<file path="src/rtl/muxn_sched.sv">
// rtl/muxn_sched.sv - round-robin scheduler sharing the 4-lane MUXN datapath between four requesters
// Optional feature macro: MUXN_SCHED_BURST_EN (holder keeps priority for up to BURST_MAX transfers)
module muxn_sched #(
  parameter int BURST_MAX = 4
) (
  input  logic        inClock,
  input  logic        inReset,
  input  logic [3:0]  inReq,
  input  logic [15:0] inReqData,
  input  logic        inFlush,
  output logic [3:0]  outGrant,
  output logic [1:0]  outSel,
  output logic [3:0]  outMuxData,
  output logic        outMuxEnable,
  output logic        outValid,
  output logic [1:0]  outLane,
  output logic        outBusy,
  output logic        outFlushDone
);

  typedef enum logic [1:0] {IDLE, SERVE, DRAIN} state_t;

  state_t     state;
  state_t     state_next;
  logic [1:0] ptr;
  logic       drain_cnt;
  logic       flush_done_next;
  logic       d1_en;
  logic [1:0] d1_sel;
  logic [3:0] rr_grant;
  logic [3:0] grant;
  logic       grant_ok;
  logic       xfer;
  logic [1:0] xfer_lane;

  generate
    if (BURST_MAX < 1 || BURST_MAX > 15) begin : g_bad_burst_max
      $error("muxn_sched: BURST_MAX must be in 1..15");
    end
  endgenerate

  assign grant_ok = (state != DRAIN) && !inFlush;

  // Scan from ptr+1 upward; iterating downward lets the nearest lane overwrite.
  always_comb begin
    logic [1:0] idx;
    rr_grant = 4'b0000;
    idx      = 2'd0;
    for (int k = 4; k >= 1; k--) begin
      idx = ptr + 2'(k);
      if (inReq[idx]) rr_grant = 4'b0001 << idx;
    end
  end

`ifdef MUXN_SCHED_BURST_EN
  localparam logic [3:0] BurstLimit = 4'(BURST_MAX);
  logic [3:0] burst_cnt;
  logic       burst_hold;

  // A nonzero count means ptr transferred on the previous edge.
  assign burst_hold = (burst_cnt != 4'd0) && (burst_cnt < BurstLimit) && inReq[ptr];
  assign grant      = !grant_ok  ? 4'b0000 :
                      burst_hold ? (4'b0001 << ptr) : rr_grant;
`else
  assign grant = grant_ok ? rr_grant : 4'b0000;
`endif

  assign outGrant = grant;
  assign xfer     = |grant;

  always_comb begin
    xfer_lane = 2'd0;
    unique case (grant)
      4'b0010: xfer_lane = 2'd1;
      4'b0100: xfer_lane = 2'd2;
      4'b1000: xfer_lane = 2'd3;
      default: xfer_lane = 2'd0;
    endcase
  end

  always_comb begin
    state_next      = state;
    flush_done_next = 1'b0;
    unique case (state)
      IDLE: begin
        if (inFlush)   state_next = DRAIN;
        else if (xfer) state_next = SERVE;
      end
      SERVE: begin
        if (inFlush)    state_next = DRAIN;
        else if (!xfer) state_next = IDLE;
      end
      DRAIN: begin
        if (drain_cnt) begin
          state_next      = IDLE;
          flush_done_next = 1'b1;
        end
      end
      default: state_next = IDLE;
    endcase
  end

  always_ff @(posedge inClock) begin
    if (inReset) begin
      state        <= IDLE;
      ptr          <= 2'd3;
      drain_cnt    <= 1'b0;
      outFlushDone <= 1'b0;
      outSel       <= 2'd0;
      outMuxData   <= 4'd0;
      outMuxEnable <= 1'b0;
      d1_en        <= 1'b0;
      d1_sel       <= 2'd0;
      outValid     <= 1'b0;
      outLane      <= 2'd0;
    end else begin
      state        <= state_next;
      outFlushDone <= flush_done_next;
      drain_cnt    <= (state == DRAIN) ? ~drain_cnt : 1'b0;
      outMuxEnable <= xfer;
      if (xfer) begin
        outSel     <= xfer_lane;
        outMuxData <= inReqData[xfer_lane*4 +: 4];
        ptr        <= xfer_lane;
      end
      // Mirrors the datapath's capture and output registers.
      d1_en    <= outMuxEnable;
      d1_sel   <= outSel;
      outValid <= d1_en;
      outLane  <= d1_sel;
    end
  end

`ifdef MUXN_SCHED_BURST_EN
  always_ff @(posedge inClock) begin
    if (inReset) begin
      burst_cnt <= 4'd0;
    end else if (state == DRAIN || !xfer) begin
      burst_cnt <= 4'd0;
    end else if (xfer_lane == ptr && burst_cnt != 4'd0) begin
      if (burst_cnt < BurstLimit) burst_cnt <= burst_cnt + 4'd1;
    end else begin
      burst_cnt <= 4'd1;
    end
  end
`endif

  assign outBusy = (state != IDLE) | outMuxEnable | d1_en | outValid;

endmodule

</file>
<file path="config.mk">
export PLATFORM = asap7
export DESIGN_NAME = muxn_sched
export DESIGN_NICKNAME = d
export VERILOG_FILES = /design/src/rtl/muxn_sched.sv
export SDC_FILE = /design/constraint.sdc
export NUM_CORES = 1
export LEC_CHECK = 0
export BUFFER_PORTS_ARGS = -buffer_cell BUFx2_ASAP7_75t_R
export CORE_ASPECT_RATIO = 1.75
export CORE_MARGIN = 2
export CORE_UTILIZATION = 35
export CORNER = WC
export DETAILED_ROUTE_END_ITERATION = 6
export HOLD_SLACK_MARGIN = 3.0
export PLACE_DENSITY = 0.64
export SYNTH_ARGS = -nofsm -noshare
export SYNTH_HDL_FRONTEND = slang
export SYNTH_SLANG_ARGS = --single-unit
export TNS_END_PERCENT = 50
</file>
<file path="constraint.sdc">
# times in ps, capacitances in fF
create_clock -name inClock -period 1323 [get_ports inClock]
set_clock_uncertainty 20 [all_clocks]
set_input_delay 198.45 -clock inClock [delete_from_list [all_inputs] [get_ports inClock]]
set_output_delay 198.45 -clock inClock [all_outputs]
set_load 0.5 [all_outputs]
</file>
==> results.json, run 1 <==
{
  "cts_resized": 0,
  "rsz0062_at_grt": "false",
  "first_global_vias": 1271,
  "synth_top_area_share_pct": 33.93,
  "crit_top_cell": "INVx1",
  "slowest_stage": "DFFHQNx1",
  "placed_cell_area_um2": 19.99,
  "grt_pass1_wl_um": 595,
  "finalHoldViolCount": 0,
  "final-setup-viol-count": 0,
  "grt_start_max_net_pins": 18,
  "cts_hold_buf": 0,
  "firstDrtPassIters": 3,
  "startpoint": "ptr[1]",
  "insertion_delay_ps": 67,
  "drive_above_1_share_pct": 48.47,
  "io_pins": 39,
  "num_rows": 32,
  "cpPeakStageDelay_ps": 152,
  "antenna_cells": 0,
  "hpwl_um": 314.8,
  "place_ws_ps": 626.5,
  "start_kind": "register",
  "pwr_density_cell_mw_per_mm2": 1796,
  "reg2reg_from": "ptr[1]",
  "grt_usage_pct": 3.811,
  "path_cells": "INVx1, OR3x1, OA211x2, NAND2x1, INVx1, BUFx2",
  "maxCapViolCount": 0,
  "syn_inst": 131,
  "vias": 1244,
  "syn_to_final_growth_pct": 25.00,
  "design.core.area_um2": 43.86,
  "fmax_mhz": 1384,
  "vias_per_cell": 5.480,
  "endpoint": "outGrant[1]",
  "die_h_um": 13.04,
  "fillerInstances": 250,
  "ys_seq_area_share_pct": 33.93,
  "relSlewSlack_pct": 49.72,
  "ys_ff_latch": 19,
  "numCtsBuffers": 3,
  "globalplace.congestion": 0.5257,
  "min_period_over_period_pct": 54.61,
  "start_util_pct": 37.23,
  "syn-cell-area_um2": 16.33,
  "drv_slew": 0,
  "cts_tree": "built",
  "rr_worst_depth": 5,
  "hold_path_class": "reg2reg",
  "worst_ep_arrival_time_ps": 504,
  "p_leak_nw": 230.5,
  "fin_ws_ps": 600.5,
  "final_common_cell": "BUFx2",
  "die_area_um2": 119.4,
  "cts_root_buffer": "BUFx2",
  "postCtsSetupRepairBufs": 0,
  "rr_endpoint": "outMuxData[2]",
  "final_area_um2": 20.41,
  "synth_fp_nets": 154,
  "mostFrequentLayoutCells": "41 x BUFx2, 26 x INVx1, 19 x DFFHQNx1, 12 x OA21x2, 10 x OA211x2",
  "cts_max_level": 1,
  "outcome": "complete, no violations",
  "drc": 0,
  "antenna_left": 0,
  "nets": 187,
  "yosysWarnings": 1,
  "setup_tns_ps": 0,
  "critPathMaxFanout": 12,
  "rrSetupSlack_ps": 807,
  "synth_area_leaders": "DFFHQNx1 34%, OA21x2 7.5%, OA211x2 7.1%",
  "routed_wl_um": 370,
  "crit_type": "reg2out",
  "synthesis.area_per_instance_um2": 0.1247,
  "overflow": 0,
  "routedWlPerCell_um": 1.630,
  "cts.path.max_buffers": 2,
  "yosysUniqueCellTypes": 27,
  "worst_pin_slew_ps": 160.9,
  "die_w_um": 9.163,
  "end_kind": "primary output",
  "drtIter0Drc": 24,
  "ir_worst_vdd_mv": 0.7506,
  "clk_pin_slew_ps": 52,
  "fin_crit_ps": 722.5,
  "numPortBuffers": 38,
  "cts_sinks": 19,
  "synth_area_leader_cell": "DFFHQNx1",
  "cp.required_ps": 1105
}
-- cell usage after synthesis --
master	instances
AND2x2	6
AOI21x1	1
AOI221x1	2
NOR2x1	9
AO21x1	5
OR4x1	1
OA221x2	3
BUFx2	5
AND5x1	1
DFFHQNx1	19
BUFx3	2
OR3x1	3
NAND2x1	2
BUFx6f	3
AO32x1	2
OA211x2	10
AO211x2	2
OA31x2	1
AO221x1	1
AO21x2	1
NAND2x2	1
OA22x2	1
AND4x1	4
INVx1	26
OAI21x1	3
AND3x1	5
OA21x2	12
-- cell type report --
class | instances | area (um^2) | area share [%]
tap | 64 | 1.866 | 9.143
sequential | 19 | 5.540 | 27.14
timing repair buffer | 38 | 2.770 | 13.57
inverter | 26 | 1.137 | 5.571
multi-input combinational | 76 | 8.675 | 42.50
clock buffer | 4 | 0.4228 | 2.071
-- metal layers --
| layer | track usage, % | vias up | wire length [um] |
|---|---|---|---|
| M1 | - | 515 | - |
| M2 | 6.765 | 628 | 125 |
| M3 | 7.994 | 82 | 180 |
| M4 | 1.223 | 19 | 34 |
| M5 | 2.569 | 0 | 29 |
| M6 | 0 | 0 | 0 |
| M7 | 0 | - | 0 |
-- sequential cells by signal, summed over array words and instances, names as in the netlist, 2 cells and up --
signal / count
d1_sel: 2
outLane: 2
outMuxData: 4
outSel: 2
ptr: 2
state: 2
-- cells by family (layout without fill, tap and decap cells) --
kind of cell,after synthesis,in the layout,synth area share (%)
AOI/OAI and AO/OA,44,44,35.00
DFF,19,19,33.93
and+or+nand+nor,32,32,18.13
buffers and inverters,36,68,12.95
-- per-stage QoR --
| stage | util (%) | power, mW | hold WS (ps) | instances |
|---|---|---|---|---|
| after detailed placement | 45.58 | 0.02897 | 53.56 | 223 |
| after CTS | 46.54 | 0.03686 | 52.92 | 227 |
| after global routing | 46.54 | 0.03793 | 55.13 | 227 |
| after floorplan | - | 0.02671 | 51.70 | 131 |
| after global placement | 45.58 | 0.02884 | 52.01 | 223 |
| final | 46.54 | 0.03667 | 52.18 | 227 |
-- power breakdown --
group / internal [mW] / switching (mW)
registers: 0.0154 / 0.00110
logic: 0.00615 / 0.00547
clock network: 0.00430 / 0.00404
total: 0.0258 / 0.0106
-- worst min path at each step --
stage	start	end	slack, ps	cells after the start
floorplan	d1_sel[0]	outLane[0]	52	1
global placement	d1_sel[0]	outLane[0]	52	1
detailed placement	d1_sel[1]	outLane[1]	54	1
CTS	d1_sel[1]	outLane[1]	53	1
global route	d1_sel[1]	outLane[1]	55	1
finish	d1_sel[1]	outLane[1]	52	1
-- critical path, delay by kind of cell, from the launching register on --
kind / cells / cell delay [ps]
flops: 1 / 152
compound gates: 1 / 77
buf+inv: 3 / 98
simple gates: 2 / 106
No activity file was read; power rests on OpenSTA's default activity.
==> run 2, diff against run 1 <==
- ABC_AREA: not set -> 1
- PLACE_DENSITY: 0.64 -> 0.62
- clock period: 1323 -> 760 ps (I/O delays scaled with it)
==> run 2 against run 1 <==
Compared with the run above:
- cell area increased by 30%
- wire length grew 28%
- final cell count increased by 36%
- clock power rose by 80%
- synthesized area is 33% higher
- combinational power increased to 7.9 times the previous value
- largest power group is now combinational logic
- first-iteration DRC count fell by 33%
- critical path depth up 1
==> results.json, run 2 <==
{
  "outcome": "complete, no violations",
  "cts.path.max_buffers": 2,
  "cts_tree": "built",
  "final-setup-viol-count": 0,
  "mostFrequentLayoutCells": "41 x BUFx2, 39 x INVx1, 28 x NAND2x1, 23 x NOR2x1, 21 x AOI21x1",
  "yosysUniqueCellTypes": 28,
  "drive_above_1_share_pct": 28.45,
  "relSlewSlack_pct": 38.56,
  "grt_use_m2_pct": 6.589,
  "critPathMaxFanout": 13,
  "worst_pin_slew_ps": 196.6,
  "use_m4_pct": 1.096,
  "rrSetupSlack_ps": 145,
  "antenna_left": 0,
  "vias": 1560,
  "fin_crit_ps": 673.2,
  "final_area_um2": 26.56,
  "min_period_over_period_pct": 88.59,
  "busiest_layer": "M3",
  "grt_usage_pct": 4.107,
  "vias_per_cell": 5.065,
  "cp.required_ps": 626,
  "fillerInstances": 367,
  "pwr_density_cell_mw_per_mm2": 5642,
  "grt_start_max_net_pins": 14,
  "syn_inst": 197,
  "endpoint": "outGrant[1]",
  "p_leak_nw": 284.3,
  "hpwl_um": 425.5,
  "grt_use_m3_pct": 10.03,
  "end_kind": "primary output",
  "cts_sinks": 19,
  "overflow": 0,
  "yosysWarnings": 1,
  "nets": 256,
  "clk_pin_slew_ps": 54,
  "fin_ws_ps": 86.75,
  "antenna_cells": 0,
  "startpoint": "ptr[1]",
  "routed_wl_um": 475,
  "insertion_delay_ps": 69,
  "cts_hold_buf": 0,
  "cts_max_level": 1,
  "worst_ep_arrival_time_ps": 539,
  "first_global_vias": 1659,
  "synthTopCellsByCount": "39 x INVx1, 28 x NAND2x1, 23 x NOR2x1, 21 x AOI21x1, 19 x DFFHQNx1",
  "synth_most_common_cell": "INVx1",
  "ir_worst_vdd_mv": 2.443,
  "syn_to_final_growth_pct": 21.95,
  "start_kind": "register",
  "reg2reg_from": "ptr[1]",
  "rr_endpoint": "outMuxData[0]",
  "synth-main-ff-cell": "DFFHQNx1",
  "maxCapViolCount": 0,
  "ys_seq_area_share_pct": 25.44,
  "ys_ff_latch": 19,
  "postCtsSetupRepairBufs": 0,
  "numCtsBuffers": 3,
  "numPortBuffers": 38,
  "drc": 0,
  "io_pins": 39,
  "finalHoldViolCount": 0,
  "largest_reg_flops": 4,
  "drv_slew": 0,
  "cts_root_buffer": "BUFx2",
  "start_util_pct": 36.07,
  "area.sequential_um2": 5.540,
  "synthesis.area_per_instance_um2": 0.1106,
  "final_common_cell": "BUFx2",
  "regMostFlops": "outMuxData",
  "rsz0062_at_grt": "false",
  "die_w_um": 9.963,
  "fmax_mhz": 1485,
  "synth_top_area_share_pct": 25.44,
  "utilization_pct": 43.99,
  "synth_area_leader_cell": "DFFHQNx1",
  "cts_resized": 0,
  "power_mw": 0.1499,
  "synth_area_leaders": "DFFHQNx1 25%, AOI21x1 11%, NAND2x1 11%",
  "rr_worst_depth": 10,
  "crit_type": "reg2out",
  "routedWlPerCell_um": 1.542,
  "die_h_um": 14.44,
  "synth_fp_nets": 220,
  "firstDrtPassIters": 2,
  "place_ws_ps": 147.4,
  "multi_input_area_um2": 13.59,
  "num_rows": 38,
  "die_area_um2": 143.8,
  "grt_pass1_wl_um": 764,
  "placed_cell_area_um2": 26.14,
  "syn-cell-area_um2": 21.78,
  "design.core.area_um2": 60.39,
  "async_flop_share_pct": 0,
  "setup_tns_ps": 0,
  "globalplace.congestion": 0.5072,
  "hold_path_class": "in2reg",
  "drtIter0Drc": 16
}
## run 2: worst min path at each step
stage	slack, ps	to	depth (start not counted)	startpoint
2_1_floorplan	51	outLane[0]	1	d1_sel[0]
3_3_place_gp	52	outLane[0]	1	d1_sel[0]
3_5_place_dp	53	outLane[0]	1	d1_sel[0]
4_1_cts	50	outMuxData[2]	3	inReqData[10]
5_1_grt	47	outMuxData[2]	3	inReqData[10]
6_report	51	outMuxData[2]	3	inReqData[10]
## run 2: logic make-up after synthesis
logic type / count (synthesis) / synth area share [%]
AO/OA/AOI/OAI: 50 / 26.97
XOR/XNOR: 1 / 0.8032
buffers and inverters: 50 / 12.18
flip-flops: 19 / 25.44
AND/OR/NAND/NOR: 77 / 34.61
## run 2: final cells by class
type	instances	area share, %
Clock buffer	4	1.592
Inverter	42	7.080
Multi-Input combinational cell	128	51.15
Sequential cell	19	20.86
Tap cell	76	8.342
Timing Repair Buffer	39	10.98
## run 2: routing by layer
metal  routed length (um)  vias to the layer above
M1                      -                      679
M2                    149                      809
M3                    271                       50
M4                     26                       22
M5                     27                        0
M6                      0                        0
M7                      0                        -
## run 2: where the power goes
group	internal (mW)	switching, mW
registers	0.0345	0.00683
clock network	0.00750	0.00744
logic	0.0360	0.0573
## run 2: worst max-delay path, cell delays in order, from the launching register on
cell      delay, ps
DFFHQNx1        169
XNOR2x1          77
INVx2            35
NAND2x2          31
NAND2x1          28
AOI21x1          33
AND2x2           56
BUFx2            37
## run 2: metrics by stage
| stage | cells | hold WS, ps |
|---|---|---|
| after global placement | 304 | 52.27 |
| after CTS | 308 | 49.70 |
| after floorplan | 197 | 51.44 |
| final | 308 | 50.75 |
| after global routing | 308 | 47.46 |
| after detailed placement | 304 | 52.83 |
==> run 3, diff against run 2 <==
- BUFFER_PORTS_ARGS: -buffer_cell BUFx2_ASAP7_75t_R -> -buffer_cell BUFx4_ASAP7_75t_R
==> run 3 against run 2 <==
Compared with the run above:
- final cell count unchanged
- hold slack better by 1.5 ps
- global-route usage up 0.13 points
- sequential share of layout area down 0.69 points
- register-to-register slack worse by 2 ps
- die area unchanged
- non-clock buffer count unchanged
- first-iteration DRC count unchanged
- critical endpoint unchanged
==> results.json, run 3 (synthesis gave the netlist of run 2 again) <==
{
  "outcome": "complete, no violations",
  "worst_pin_slew_ps": 199.4,
  "overflow": 0,
  "cts_hold_buf": 0,
  "numPortBuffers": 38,
  "rsz0062_at_grt": "false",
  "io_pins": 39,
  "slowest_stage": "DFFHQNx1",
  "die_h_um": 14.44,
  "wl_m4_um": 35,
  "postCtsSetupRepairBufs": 0,
  "regMostFlops": "outMuxData",
  "drive_above_1_share_pct": 28.45,
  "firstDrtPassIters": 2,
  "cts_sinks": 19,
  "drc": 0,
  "rrSetupSlack_ps": 144,
  "top_layer": "M5",
  "antenna_left": 0,
  "nets": 256,
  "fin_crit_ps": 678.1,
  "wl_m3_um": 267,
  "cts_root_buffer": "BUFx2",
  "cpPeakStageDelay_ps": 169,
  "drv_slew": 0,
  "grt_pass1_wl_um": 782,
  "final_common_cell": "INVx1",
  "fmax_mhz": 1475,
  "grt_start_max_net_pins": 14,
  "cts_max_level": 1,
  "cts_resized": 0,
  "setup_tns_ps": 0,
  "globalplace.congestion": 0.5237,
  "die_w_um": 9.963,
  "cts.path.max_buffers": 2,
  "final-setup-viol-count": 0,
  "path_cells": "XNOR2x1, INVx2, NAND2x2, NAND2x1, AOI21x1, AND2x2, BUFx4",
  "design.core.area_um2": 60.39,
  "routedWlPerCell_um": 1.526,
  "clk_pin_slew_ps": 50,
  "first_global_vias": 1637,
  "ir_worst_vdd_mv": 2.542,
  "grt_usage_pct": 4.237,
  "hpwl_um": 424.7,
  "p_leak_nw": 318.1,
  "insertion_delay_ps": 68,
  "end_kind": "primary output",
  "routed_wl_um": 470,
  "placed_cell_area_um2": 27.18,
  "start_kind": "register",
  "syn_to_final_growth_pct": 26.10,
  "largest_reg_flops": 4,
  "crit_type": "reg2out",
  "die_area_um2": 143.8,
  "m2_length_um": 141,
  "antenna_cells": 0,
  "pwr_density_cell_mw_per_mm2": 5426,
  "worst_ep_arrival_time_ps": 544,
  "start_util_pct": 36.07,
  "finalHoldViolCount": 0,
  "final_area_um2": 27.47,
  "drtIter0Drc": 16,
  "vias_per_cell": 5.120,
  "num_rows": 38,
  "numCtsBuffers": 3,
  "min_period_over_period_pct": 89.22,
  "vias": 1577,
  "cp.required_ps": 626,
  "critPathMaxFanout": 13,
  "hold_path_class": "reg2reg",
  "fillerInstances": 357,
  "cts_tree": "built",
  "relSlewSlack_pct": 37.67,
  "mostFrequentLayoutCells": "39 x INVx1, 38 x BUFx4, 28 x NAND2x1, 23 x NOR2x1, 21 x AOI21x1",
  "maxCapViolCount": 0
}
run 3: changes by cell type in the layout (fill, tap and decap cells not counted):
cell / delta
BUFx10: -1
BUFx4: +38
BUFx6f: -1
BUFx2: -36
run 3: routing by layer:
layer,vias up,GRT usage (%)
M1,679,-
M2,807,6.791
M3,68,10.30
M4,23,1.209
M5,0,1.941
M6,0,0
M7,-,0
run 3: critical path: cells and delay by family (launching register included):
family          cells  cell delay, ps
flops               1             169
compound gates      1              34
xor+xnor            1              75
simple gates        3             115
buf+inv             2              79
run 3: worst paths after layout:
check | startpoint | end | cells after the start
min | d1_sel[1] | outLane[1] | 1
max | ptr[1] | outGrant[1] | 7
min reg2reg | d1_sel[1] | outLane[1] | 1
max reg2reg | ptr[1] | outMuxData[0] | 10
run 3: through the flow:
stage / cells / hold WS, ps / power (mW) / utilization (%) / worst slack, ps
final: 308 / 52.26 / 0.1491 / 45.49 / 81.92
after global routing: 308 / 53.42 / 0.1573 / 45.49 / 52.06
after CTS: 308 / 52.52 / 0.1506 / 45.49 / 75.76
after detailed placement: 304 / 52.96 / 0.1404 / 45.00 / 146.8
after global placement: 304 / 52.66 / 0.1405 / 45.00 / 150.4
after floorplan: 197 / 51.44 / 0.1232 / - / 243.8
run 3: final cells by class:
| cell class | instances | area [um^2] | share of cell area, % |
|---|---|---|---|
| sequential | 19 | 5.540 | 20.17 |
| inverter | 42 | 1.881 | 6.847 |
| clock buffer | 4 | 0.2916 | 1.062 |
| tap | 76 | 2.216 | 8.068 |
| multi-input combinational | 128 | 13.59 | 49.47 |
| timing repair buffer | 39 | 3.951 | 14.38 |
run 3: report_power, final:
part           switching, mW  leakage (nW)  internal (mW)  total, mW
logic                 0.0569           262         0.0395     0.0967
clock network        0.00688          3.77        0.00417     0.0111
registers            0.00677          51.9         0.0345     0.0413
total                 0.0705           318         0.0782      0.149
